--- src/rtl/uart_pkg.sv ---
// ---------------------------------------------------------------------------
// uart_pkg
// Shared UART constants, imported by the receiver and by its RX FIFO.
//   UART_DATA_W         : width of one received character
//   UART_RX_FIFO_DEPTH  : default entry count of the RX FIFO
//   is_valid_depth()    : true for power-of-two depths in 2..256
// ---------------------------------------------------------------------------
package uart_pkg;

    localparam int UART_DATA_W        = 8;
    localparam int UART_RX_FIFO_DEPTH = 16;

    function automatic bit is_valid_depth(input int depth);
        return (depth >= 2) && (depth <= 256) && ((depth & (depth - 1)) == 0);
    endfunction

endpackage

--- src/rtl/uart_fifo_mem.sv ---
// ---------------------------------------------------------------------------
// uart_fifo_mem
// Storage array for the UART RX FIFO: one synchronous write port and one
// asynchronous read port. Contents are not reset; the owning FIFO masks the
// read data whenever it holds no entries.
// Ports:
//   clk      : system clock, writes on rising edge
//   i_we     : write enable
//   i_waddr  : write address
//   i_wdata  : write data
//   i_raddr  : read address
//   o_rdata  : read data (combinational from the array)
// ---------------------------------------------------------------------------
module uart_fifo_mem
    import uart_pkg::*;
#(
    parameter int DATA_W = UART_DATA_W,
    parameter int DEPTH  = UART_RX_FIFO_DEPTH,
    parameter int ADDR_W = $clog2(DEPTH)
) (
    input  logic              clk,
    input  logic              i_we,
    input  logic [ADDR_W-1:0] i_waddr,
    input  logic [DATA_W-1:0] i_wdata,
    input  logic [ADDR_W-1:0] i_raddr,
    output logic [DATA_W-1:0] o_rdata
);

    logic [DATA_W-1:0] mem [DEPTH];

    always_ff @(posedge clk) begin
        if (i_we) begin
            mem[i_waddr] <= i_wdata;
        end
    end

    assign o_rdata = mem[i_raddr];

endmodule

--- src/rtl/uart_rx_fifo.sv ---
// ---------------------------------------------------------------------------
// uart_rx_fifo
// First-word-fall-through FIFO buffering bytes from the UART receiver.
// Bytes arriving while full (with no simultaneous pop) are dropped and
// latch a sticky overflow flag.
// Ports:
//   clk              : system clock
//   i_reset_n        : asynchronous active-low reset
//   i_data           : received byte
//   i_data_valid     : one write per cycle while high
//   i_rd_en          : pop the head entry (ignored while empty)
//   i_clear_overflow : clear the sticky overflow flag
//   o_data           : head entry, 0 while empty
//   o_data_valid     : FIFO not empty
//   o_count          : number of stored entries (0..DEPTH)
//   o_full / o_empty : count == DEPTH / count == 0
//   o_overflow       : sticky, a byte was dropped
// ---------------------------------------------------------------------------
module uart_rx_fifo
    import uart_pkg::*;
#(
    parameter int DEPTH  = UART_RX_FIFO_DEPTH,
    parameter int DATA_W = UART_DATA_W
) (
    input  logic                    clk,
    input  logic                    i_reset_n,
    input  logic [DATA_W-1:0]       i_data,
    input  logic                    i_data_valid,
    input  logic                    i_rd_en,
    input  logic                    i_clear_overflow,
    output logic [DATA_W-1:0]       o_data,
    output logic                    o_data_valid,
    output logic [$clog2(DEPTH):0]  o_count,
    output logic                    o_full,
    output logic                    o_empty,
    output logic                    o_overflow
);

    localparam int AW = $clog2(DEPTH);
    localparam int CW = AW + 1;
    localparam logic [CW-1:0] DEPTH_C = CW'(DEPTH);

    if (!is_valid_depth(DEPTH)) begin : g_depth_check
        $error("uart_rx_fifo: DEPTH must be a power of two in 2..256");
    end

    logic [AW-1:0]     wr_ptr;
    logic [AW-1:0]     rd_ptr;
    logic [CW-1:0]     count;
    logic              overflow;
    logic              full;
    logic              empty;
    logic              pop;
    logic              push;
    logic              drop;
    logic [DATA_W-1:0] head;

    assign full  = (count == DEPTH_C);
    assign empty = (count == '0);

    // A pop on the same edge frees the slot being written, so a full FIFO
    // can still accept a byte when the consumer reads at the same time.
    assign pop  = i_rd_en && !empty;
    assign push = i_data_valid && (!full || pop);
    assign drop = i_data_valid && full && !pop;

    always_ff @(posedge clk or negedge i_reset_n) begin
        if (!i_reset_n) begin
            wr_ptr   <= '0;
            rd_ptr   <= '0;
            count    <= '0;
            overflow <= 1'b0;
        end else begin
            // Pointers are exactly AW bits wide, so they wrap modulo DEPTH.
            if (push) begin
                wr_ptr <= wr_ptr + 1'b1;
            end
            if (pop) begin
                rd_ptr <= rd_ptr + 1'b1;
            end

            if (push && !pop) begin
                count <= count + 1'b1;
            end else if (pop && !push) begin
                count <= count - 1'b1;
            end

            // A drop on the same edge as a clear request keeps the flag set.
            if (drop) begin
                overflow <= 1'b1;
            end else if (i_clear_overflow) begin
                overflow <= 1'b0;
            end
        end
    end

    uart_fifo_mem #(
        .DATA_W (DATA_W),
        .DEPTH  (DEPTH),
        .ADDR_W (AW)
    ) u_mem (
        .clk     (clk),
        .i_we    (push),
        .i_waddr (wr_ptr),
        .i_wdata (i_data),
        .i_raddr (rd_ptr),
        .o_rdata (head)
    );

    // Stale array contents are never exposed: the head is masked while empty,
    // and since count resets asynchronously the mask applies during reset too.
    assign o_data       = empty ? '0 : head;
    assign o_data_valid = !empty;
    assign o_count      = count;
    assign o_full       = full;
    assign o_empty      = empty;
    assign o_overflow   = overflow;

endmodule

--- config.mk ---
export PLATFORM = ihp-sg13g2
export DESIGN_NAME = uart_rx_fifo
export DESIGN_NICKNAME = d
export VERILOG_FILES = /design/src/rtl/uart_pkg.sv /design/src/rtl/uart_fifo_mem.sv /design/src/rtl/uart_rx_fifo.sv
export SDC_FILE = /design/constraint.sdc
export NUM_CORES = 1
export LEC_CHECK = 0
export CAP_MARGIN = 20
export CORE_UTILIZATION = 55
export DETAILED_ROUTE_END_ITERATION = 12
export DONT_BUFFER_PORTS = 1
export HOLD_SLACK_MARGIN = 0.05
export PLACE_DENSITY = 0.75
export SYNTH_ARGS = -nofsm -noshare
export SYNTH_HDL_FRONTEND = slang
export SYNTH_SLANG_ARGS = --single-unit
--- constraint.sdc ---
create_clock -name clk -period 1.7 [get_ports clk]
set_input_delay 0.34 -clock clk [delete_from_list [all_inputs] [get_ports clk]]
set_output_delay 0.34 -clock clk [all_outputs]
set_load 0.05 [all_outputs]
# Yosys cells after proc, flatten, opt, wreduce, memory -nomap -nowiden
# Memories as Yosys holds them, arrays and structs flattened.
# Cells that the tools add are included.
[totals]
reg_bits = 14
latchBits = 0
mem_bits_rw = 128
mem_bits_ro = 0
input_bits = 13
output_inout_bits = 17
elab_cells = 31
memories = 1
[op_classes]
addsub = 4
multipliers = 0
div_mod_pow = 0
n_lt_le_gt_ge = 0
eq_ne = 1
shifts = 0
n_mux = 7
bitwise = 0
reduce_logical = 14
[memory_table]
columns = ["memory", "words", "word_bits", "rd", "rd_clocked_by_memory_dff", "write_ports", "line", "rtl"]
rows = [
  ["u_mem.mem", 16, 8, 1, 0, 1, "uart_fifo_mem.sv:29", "logic [DATA_W-1:0] mem [DEPTH];"],
]
[op_table]
columns = ["op", "n"]
rows = [
  ["5-bit two-way mux", 2],
  ["4-bit by 1-bit adder with 4-bit output, second input constant", 2],
  ["8-bit two-way mux", 1],
  ["1-bit logical AND", 6],
  ["5-bit by 1-bit adder with 5-bit output, second input constant", 1],
  ["5-bit equality test, second input constant", 1],
  ["5-bit logical NOT", 1],
  ["5-bit by 1-bit subtractor with 5-bit output, second input constant", 1],
  ["1-bit logical NOT", 4],
  ["1-bit two-way mux", 4],
  ["2-bit nonzero test", 2],
  ["1-bit logical OR", 1],
]

# Logic depth before layout (Yosys ltp)
# Gate-level depths: netlist of run 1.
[logic_depth]
word_depth = 9
depth_mapped = 7
depth_no_buf = 5

# Modules after synthesis
# A second synthesis of run 1 with hierarchy kept.
[unflattened]
cells_unflattened = 467
hier_area_um2 = 12326.4
[modules_own_cells]
columns = ["mod", "instances", "cells_each", "area_each_um2", "seq_area_each_um2"]
rows = [
  ["uart_fifo_mem", 1, 386, 10922.1, 6270.6],
  ["uart_rx_fifo", 1, 81, 1404.3, 685.8],
]

# Least setup slack after synthesis of run 1
# OpenSTA, ideal clock, no wires.
[synth_timing]
path_kind = "register to output"
startpoint = "register count[1], in the netlist o_count[1]"
endpoint = "output o_data[0]"
t_arrival_ps = 1684
required_ps = 1360
path_slack_ps = -324
stages_incl_launch_ff = 8
path_buffers = 2
path_cell_list = "dfrbpq_1 > buf_8 > or4_1 > buf_1 > nor2_1 > inv_1 > o21ai_1 > a21oi_1"
[synth_between]
elab_chain_cells = 2
[synth_rtl]
columns = ["item", "line", "rtl"]
rows = [
  ["from (decl)", "uart_rx_fifo.sv:49", "logic [CW-1:0] count;"],
  ["from (signal assigned)", "uart_rx_fifo.sv:83", "count <= count + 1'b1;"],
  ["from (signal assigned)", "uart_rx_fifo.sv:85", "count <= count - 1'b1;"],
  ["5-bit logical NOT", "uart_rx_fifo.sv:59", "assign empty = (count == '0);"],
  ["net o_empty", "uart_rx_fifo.sv:35", "output logic o_empty,"],
  ["8-bit two-way mux", "uart_rx_fifo.sv:112", "assign o_data = empty ? '0 : head;"],
  ["to (decl)", "uart_rx_fifo.sv:31", "output logic [DATA_W-1:0] o_data,"],
]
# The timed path passes the listed nets, and every way through them passes these cells.

# Final worst setup path of run 1
[layout_timing]
startpoint = "register rd_ptr[2]"
endpoint = "output o_data[3]"
[layout_between]
elab_chain_cells = 2
[layout_rtl]
columns = ["item", "line", "rtl"]
rows = [
  ["from (decl)", "uart_rx_fifo.sv:48", "logic [AW-1:0] rd_ptr;"],
  ["from (signal assigned)", "uart_rx_fifo.sv:79", "rd_ptr <= rd_ptr + 1'b1;"],
  ["memory read 16 x 8 bit", "n/a", ""],
  ["8-bit two-way mux", "uart_rx_fifo.sv:112", ""],
]
# Every way passes these cells.

==> flow_summary.ini, run 1 <==
[status]
status = finished, violations left
failed_checks = max-fanout violations, negative setup slack

[clocking]
cts_tree = done
cts_max_level = 5
cts_max_path_buffers = 3
clock_latency_ns = 0.36
clock-sinks = 142
cts-root-buf = buf_8
cts_made_buffers = 49
path_clk_slew_ns = 0.03

[global_route]
grt_pass1_vias = 4423
grt_pass1_wl_um = 31300
grt_overflow = 0
antenna_found_initial = 0
grt_max_degree = 17
grt_util_all_layers_pct = 8.23

[worst_hold_path]
min_path_cells = 2
min_path_type = input port to flip-flop

[worst_setup_path]
critical_path.max_fanout = 4
path_cells = buf_1 -> mux4_1 -> mux2_1 -> o21ai_1 -> a21oi_2 -> buf_8
cp.required_ns = 1.36
crit_type = flip-flop to output pin
worstSetupEndpointType = output pin
crit_slowest_cell = mux4_1
cp.arrival_ns = 1.37
ff2ff_path_depth = 5
start_kind = flip-flop
slowest_delay_ns = 0.25

[placed_design]
io_buffers = 0
gp_congestion = 0.436
dp.cells = 590
post-dp-hpwl_um = 14100

[die]
taps = 0
fp.dieArea_um2 = 34000
die_w_um = 184
dieHeight_um = 184
rows = 39
ioPinCount = 30
start_util_pct = 56.0
core_area_um2 = 21900

[pwr]
power.density_nw_per_um2 = 1070
ir_worst_vdd_uv = 5100
leakagePower_nw = 571

[detailed_routing]
wl_metal3_um = 8840
drt-vias-per-instance = 6.07
avgRoutedWirePerCell_um = 30.3
routedLengthmetal2_um = 11000
dr.first_iter.drc_count = 224
metal4_length_um = 289
ant_nets = 0
route.detailed.drc = 0
via_count = 4029
first_pass_iters = 4
wl_um = 20100

[synthesis]
yosysTopAreaCell = dfrbpq_1
synth_area_leaders = dfrbpq_1, mux2_1, mux4_1, buf_1, buf_4
synth_compound_area_share_pct = 2.84
synthXorXnorAreaFrac_pct = 1.42
yosys.area.top_type_share_pct = 56.7
synth_comb_area_leader = multiplexers
avgSynthCellArea_um2 = 26.0
syn_area_um2 = 12300
ys_warn_count = 1
yosys.area_share.simple_pct = 3.99
ys_seq_area_share_pct = 56.7
netlist_instances = 473
synth_mux_area_share_pct = 30.5
ys_seq_elements = 142
synth.distinct_cells = 27

[timing]
hold_viol = 0
min_period_over_period_pct = 100
slew_viol_final = 0
rsz0062_at_grt = yes
fanout_violations = 1
setup_viol = 1
fin_hold_ws_ns = 0.0970
slew_headroom_pct = 67.5
fin_crit_ns = 1.71
final.setup.worst_slack_ns = -0.00746
final.setup_skew_ns = 0.00525
timing.fmax_mhz = 586
tightestPinTransition_ns = 0.815

[cells_and_area]
drive_gt1_share_pct = 13.6
postLayoutCoreUtil_pct = 68.4
fin_cells = 664
nets = 665
final_common_cell = mux2_1
fillers = 877
layout_common_cells = mux2_1, dfrbpq_1, tiehi
syn2layout_area_growth_pct = 22.2
num_antenna_cells = 0

[flow_run]
maxCapViolations = 0
## critical path: cells and delay by family (launching register included)
kind	cells	cell delay (ns)
compound gates	2	0.17
buf+inv	2	0.23
flops	1	0.23
mux	2	0.37
## logic make-up (layout without fill, tap and decap cells)
group	Yosys count	in the layout
muxes	171	171
DFF	142	142
buffers and inverters	57	121
and+or+nand+nor	55	55
AOI/OAI and AO/OA	35	35
xor gates and xnor gates	12	12
other	1	128
## metal layers
layer / vias up / GRT usage [%] / part of all wire (%)
Metal4: 0 / 0.106 / 1.4
Metal2: 1902 / 20.8 / 55
Metal3: 43 / 12.9 / 44
Metal1: 2084 / - / -
Metal5: - / 0 / 0
## state kept, by name (all words and copies together), names as in the netlist
| name | cells |
|---|---|
| o_overflow | 1 |
| wr_ptr | 4 |
| rd_ptr | 4 |
| u_mem.mem | 128 |
| o_count | 5 |
## per-stage QoR
step | TNS (ns) | cell area, um2 | worst slack, ns | power (mW)
5_1_grt | -0.640 | 15000 | -0.0874 | 16.7
4_1_cts | -0.0594 | 14900 | -0.0116 | 16.1
6_report | -0.00746 | 15000 | -0.00746 | 16.1
3_3_place_gp | 0 | 13100 | 0.148 | 11.6
2_1_floorplan | -0.0233 | 13200 | -0.00776 | 10.7
3_5_place_dp | 0 | 13100 | 0.101 | 11.7
## report_power, final
part | switching, mW | internal (mW) | total (mW)
Clock | 1.20 | 2.81 | 4.01
Combinational | 2.01 | 2.66 | 4.67
Sequential | 0.654 | 6.73 | 7.38
Total | 3.87 | 12.2 | 16.1
## cell usage after synthesis (all sizes together)
| cell type | instances |
|---|---|
| nor3 | 3 |
| nor2b | 8 |
| a22oi | 2 |
| nand2 | 15 |
| mux4 | 32 |
| dfrbpq | 142 |
| nand3 | 3 |
| buf | 50 |
| o21ai | 18 |
| tiehi | 1 |
| inv | 7 |
| mux2 | 139 |
| xnor2 | 11 |
| nor2 | 6 |
| or4 | 1 |
| nand3b | 2 |
| a21oi | 15 |
| nand4 | 2 |
| or2 | 2 |
| nor4 | 1 |
| and2 | 1 |
| xor2 | 1 |
| nand2b | 11 |
## final cells by class
cell class / instances / area (um2) / area share [%]
repair buffers: 51 / 684 / 4.56
multi-input cells: 273 / 4800 / 32.0
tie cells: 128 / 929 / 6.19
clock inverters: 14 / 76.2 / 0.508
inverters: 7 / 43.5 / 0.290
clock buffers: 49 / 1500 / 10.0
flip-flops and latches: 142 / 6970 / 46.4
## final timing paths
kind	startpoint	end	slack [ns]
max reg2reg	o_count[2]	u_mem.mem[14][1]	0.11
min in group asynchronous	i_reset_n	rd_ptr[2]	0.48
max	rd_ptr[2]	o_data[3]	-0.007
min reg2reg	o_count[0]	o_count[0]	0.31
min	i_data_valid	o_overflow	0.1
max in group asynchronous	i_reset_n	o_overflow	1.04
## what timing repair did
action,in CTS,in global routing
gates resized for setup,31,1
endpoints found under the setup margin,8,8
endpoints found under the hold margin,0,7
pin swaps,6,2
setup buffers,6,0
gates cloned,0,0
hold buffers,0,5
Note: power is estimated with default switching activity, not from simulation.
==> run 2: changes to the inputs <==
CORE_ASPECT_RATIO = 0.6   (was not set)
==> run 2 against run 1 <==
  * The flow still finishes with violations (max-fanout violations, negative setup slack)
  * Worst hold slack lost 0.026 ns
  * Via count shrank 0.62%
  * Combinational power grew 1%
  * Critical path type unchanged
  * Largest cell class unchanged
  * Largest power group unchanged
==> flow_summary.ini, run 2 (same netlist as run 1, synthesis figures left out) <==
[status]
status = finished, violations left
failed_checks = max-fanout violations, negative setup slack

[worst_setup_path]
crit_type = flip-flop to output pin
start_kind = flip-flop
cp.required_ns = 1.36
crit_slowest_cell = dfrbpq_2
critical_path.max_fanout = 8
path_cells = buf_16 -> buf_16 -> mux4_1 -> nand2b_1 -> o21ai_1 -> a21oi_2 -> buf_8
slowest_delay_ns = 0.23
cp.arrival_ns = 1.37
critPathMostFrequentCell = buf_16
path_buf_inv = 3
worstSetupEndpointType = output pin
path_delay_family = buffers and inverters

[pwr]
ir_worst_vdd_uv = 11900
combinationalPowerShare_pct = 29.2
swShare_pct = 24.0
p_sw_mw = 3.89
power.density_nw_per_um2 = 1070
leakagePower_nw = 558
pwr-share-seq_pct = 45.9
power_frac_clock_pct = 25.0
p_int_mw = 12.3

[clocking]
clock-sinks = 142
cts-root-buf = buf_8
cts_made_buffers = 49
path_clk_slew_ns = 0.03
cts_max_path_buffers = 3
clock_latency_ns = 0.37
cts_tree = done
cts_max_level = 5

[timing]
min_period_over_period_pct = 101
tightestPinTransition_ns = 0.474
slew_headroom_pct = 81.1
setup_viol = 2
final.setup.worst_slack_ns = -0.0137
setup_tns_ns = -0.0165
final.setup_skew_ns = 0.00988
slew_viol_final = 0
timing.fmax_mhz = 584
rsz0062_at_grt = yes
fanout_violations = 1
fin_crit_ns = 1.71
hold_viol = 0

[cells_and_area]
final_common_cell = mux2_1
largest_reg_flops = 128
top_register = u_mem.mem
layout_common_cells = mux2_1, dfrbpq_1, tiehi
num_antenna_cells = 0
final_cell_area_um2 = 15100
nets = 670
syn2layout_area_growth_pct = 23.1
fillers = 879
fin_cells = 669
drive_gt1_share_pct = 14.9

[detailed_routing]
first_pass_iters = 4
avgRoutedWirePerCell_um = 31.2
drt-vias-per-instance = 5.99
dr.first_iter.drc_count = 262
via_count = 4004
wl_um = 20900
ant_nets = 0
route.detailed.drc = 0

[flow_run]
maxCapViolations = 0

[global_route]
grt_overflow = 0
grt_pass1_wl_um = 32500
antenna_found_initial = 0
grt_util_all_layers_pct = 8.49
grt_pass1_vias = 4414
grt_max_degree = 17

[placed_design]
post-dp-hpwl_um = 14400
io_buffers = 0
dpl-instance-area_um2 = 13200
gp_congestion = 0.454
dp.cells = 593
pre_cts_slack_ns = 0.200

[die]
ioPinCount = 30
core_area_um2 = 21800
fp.dieArea_um2 = 34300
taps = 0
start_util_pct = 56.2
die_w_um = 228
dieHeight_um = 151
rows = 30

[worst_hold_path]
min_path_type = input port to async pin
run 2: cell count changes in the layout (fill, tap and decap cells not counted), sizes merged:
cell and change:
buf +10, dlygate4sd3 -5
run 2: path summary, 6_finish.rpt:
check / cells past startpoint / slack, ns / endpoint / from
max reg2reg: 5 / 0.25 / u_mem.mem[6][1] / o_count[0]
max: 7 / -0.01 / o_data[4] / rd_ptr[0]
max in group asynchronous: 0 / 1.61 / rd_ptr[2] / i_reset_n
min in group clk: 2 / 0.09 / wr_ptr[0] / i_data_valid
min reg2reg: 1 / 0.32 / u_mem.mem[13][5] / u_mem.mem[13][5]
min: 0 / 0.07 / o_count[3] / i_reset_n
run 2: through the flow:
stage	util (%)	hold WS (ns)	total power [mW]
2_1_floorplan	-	0.286	10.7
3_3_place_gp	60.3	0.305	11.6
3_5_place_dp	60.3	0.311	11.8
4_1_cts	68.7	0.0579	16.1
5_1_grt	69.2	0.0542	16.9
6_report	69.2	0.0711	16.2
run 2: per-layer routing:
| metal | share of wire, % | wire length, um | track usage [%] |
|---|---|---|---|
| Metal5 | 0.0048 | 1 | 0 |
| Metal4 | 1.3 | 271 | 0.212 |
| Metal3 | 47 | 9740 | 14.1 |
| Metal2 | 52 | 10900 | 20.4 |
run 2: area by class of cell:
type | count | area (um2) | share of cell area, %
tie cells | 128 | 929 | 6.15
flip-flops and latches | 142 | 6970 | 46.1
clock inverters | 14 | 76.2 | 0.504
repair buffers | 56 | 795 | 5.26
clock buffers | 49 | 1500 | 9.96
multi-input cells | 273 | 4800 | 31.7
inverters | 7 | 39.9 | 0.264
run 2: timing repair:
action,in CTS,in global routing
pin swaps,6,5
setup buffers,5,8
resized for setup,30,4
hold buffers,0,0
endpoints found under the setup margin,9,9
run 2: power groups by stage:
stage / Sequential [mW] / Combinational, mW / Clock (mW)
after floorplan: 7.20 / 3.54 / 0
after global placement: 7.36 / 4.28 / 0
after detailed placement: 7.43 / 4.35 / 0
after CTS: 7.43 / 4.63 / 4.06
after global routing: 7.56 / 5.06 / 4.25
final: 7.43 / 4.72 / 4.04
==> run 3: changes to the inputs <==
CELL_PAD_IN_SITES_DETAIL_PLACEMENT = 0   (was not set)
CELL_PAD_IN_SITES_GLOBAL_PLACEMENT = 1   (was not set)
PLACE_DENSITY = 0.84   (was 0.75)
clock period = 2.12 ns   (was 1.7 ns; I/O delays follow)
==> run 3 against run 2 <==
  * The flow finishes with violations (max-fanout violations)
  * Worst hold slack better by 0.084 ns
  * Cell count down 2.7%
  * Sequential power down 20%
  * Non-clock buffer count down 18
  * Sequential share of layout area up 1.1 points
  * Register-to-register slack better by 0.22 ns
  * Die area unchanged
  * Via count down 2.5%
  * Clock skew down 0.0029 ns
==> flow_summary.ini, run 3 (same netlist as run 1, synthesis figures left out) <==
[worst_hold_path]
min_path_type = input port to async pin

[pwr]
power.density_nw_per_um2 = 872
swShare_pct = 23.7
p_int_mw = 9.81
p_sw_mw = 3.05
combinationalPowerShare_pct = 28.7
pwr-share-seq_pct = 46.3
power_frac_clock_pct = 25.0
leakagePower_nw = 567
ir_worst_vdd_uv = 11700

[global_route]
antenna_found_initial = 0
grt_util_all_layers_pct = 8.42
grt_pass1_vias = 4311
grt_max_degree = 17
grt_overflow = 0
grt_pass1_wl_um = 31900

[worst_setup_path]
worstSetupEndpointType = output pin
ff2ff_path_depth = 5
rrSetupSlack_ns = 0.47
cp.arrival_ns = 1.56
r2r_start = o_count[1]
cp.required_ns = 1.70
start_kind = flip-flop
r2r_end = u_mem.mem[12][6]
critical_path.max_fanout = 7
crit_type = flip-flop to output pin

[cells_and_area]
drive_gt1_share_pct = 11.5
nets = 652
syn2layout_area_growth_pct = 20.1
top_register = u_mem.mem
final_cell_area_um2 = 14700
layout_common_cells = dfrbpq_1, mux2_1, tiehi
multiInputGateArea_um2 = 4750
regArea_um2 = 6960
num_antenna_cells = 0
fillers = 919
largest_reg_flops = 128
final_common_cell = dfrbpq_1
postLayoutCoreUtil_pct = 67.6
fin_cells = 651

[timing]
slew_viol_final = 0
tightestPinTransition_ns = 0.813
slew_headroom_pct = 67.6
setup_viol = 0
fanout_violations = 1
setup_tns_ns = 0
hold_viol = 0
final.setup_skew_ns = 0.00695
timing.fmax_mhz = 503
min_period_over_period_pct = 93.8
fin_crit_ns = 1.99
rsz0062_at_grt = no

[detailed_routing]
routedLengthmetal2_um = 10400
avgRoutedWirePerCell_um = 31.4
wl_um = 20500
route.detailed.drc = 0
first_pass_iters = 4
metal4_length_um = 234
wl_metal3_um = 9840
ant_nets = 0
dr.first_iter.drc_count = 216
via_count = 3902
drt-vias-per-instance = 5.99

[clocking]
path_clk_slew_ns = 0.03
clock-sinks = 142
cts_resized = 0
cts_max_path_buffers = 3
hold_buffers = 0
cts_tree = done
cts-root-buf = buf_8
cts_made_buffers = 49
clock_latency_ns = 0.37
cts_max_level = 5
post-cts-setup-buffers = 0

[placed_design]
gp_congestion = 0.445
dp.cells = 588
dpl-instance-area_um2 = 13100
post-dp-hpwl_um = 14200
io_buffers = 0

[die]
taps = 0
core_area_um2 = 21800
dieHeight_um = 151
die_w_um = 228
fp.dieArea_um2 = 34300
rows = 30
start_util_pct = 56.2
ioPinCount = 30

[flow_run]
maxCapViolations = 0

[status]
failed_checks = max-fanout violations
status = finished, violations left
-- run 3: through the flow --
| stage | hold slack (ns) | power [mW] | setup WS [ns] |
|---|---|---|---|
| after floorplan | 0.286 | 8.57 | 0.0122 |
| after global placement | 0.302 | 9.57 | 0.400 |
| after detailed placement | 0.310 | 9.64 | 0.381 |
| after CTS | 0.149 | 12.9 | 0.000181 |
| after global routing | 0.135 | 13.4 | 0.0144 |
| final | 0.155 | 12.9 | 0.132 |
-- run 3: routing by layer --
metal   track usage, %  vias up  share of wire [%]
Metal4          0.0926        0                1.1
Metal2            19.7     1797                 51
Metal3            14.5       46                 48
Metal5               0        -                  0
Metal1               -     2059                  -
-- run 3: cell type report --
cell class	instances	area share (%)
clock buffers	49	10.2
clock inverters	14	0.517
inverters	7	0.258
multi-input cells	273	32.2
flip-flops and latches	142	47.2
tie cells	128	6.30
repair buffers	38	3.31
-- run 3: worst max-delay path by stage --
| stage | slack (ns) | end | depth (start not counted) | from |
|---|---|---|---|---|
| 3_5_place_dp | 0.38 | o_data[1] | 7 | rd_ptr[3] |
| 5_1_grt | 0.01 | o_data[6] | 6 | rd_ptr[2] |
| 3_3_place_gp | 0.40 | o_data[1] | 7 | rd_ptr[3] |
| 2_1_floorplan | 0.01 | o_data[0] | 7 | o_count[1] |
| 4_1_cts | 0.0002 | o_data[1] | 6 | rd_ptr[2] |
| 6_report | 0.13 | o_data[7] | 6 | rd_ptr[2] |
-- run 3: worst max-delay path: stages, from the launching register on --
cell and delay, ns:
dfrbpq_1 0.31, buf_2 0.23, mux4_1 0.28, nand2b_1 0.09, o21ai_1 0.05, a21oi_1 0.11
buf_8 0.12
-- run 3: power groups by stage --
stage	Sequential (mW)	Combinational (mW)	Clock, mW
floorplan	5.77	2.79	0
CTS	5.95	3.70	3.23
global placement	5.93	3.64	0
finish	5.95	3.69	3.21
detailed placement	5.98	3.67	0
global route	6.07	3.94	3.38
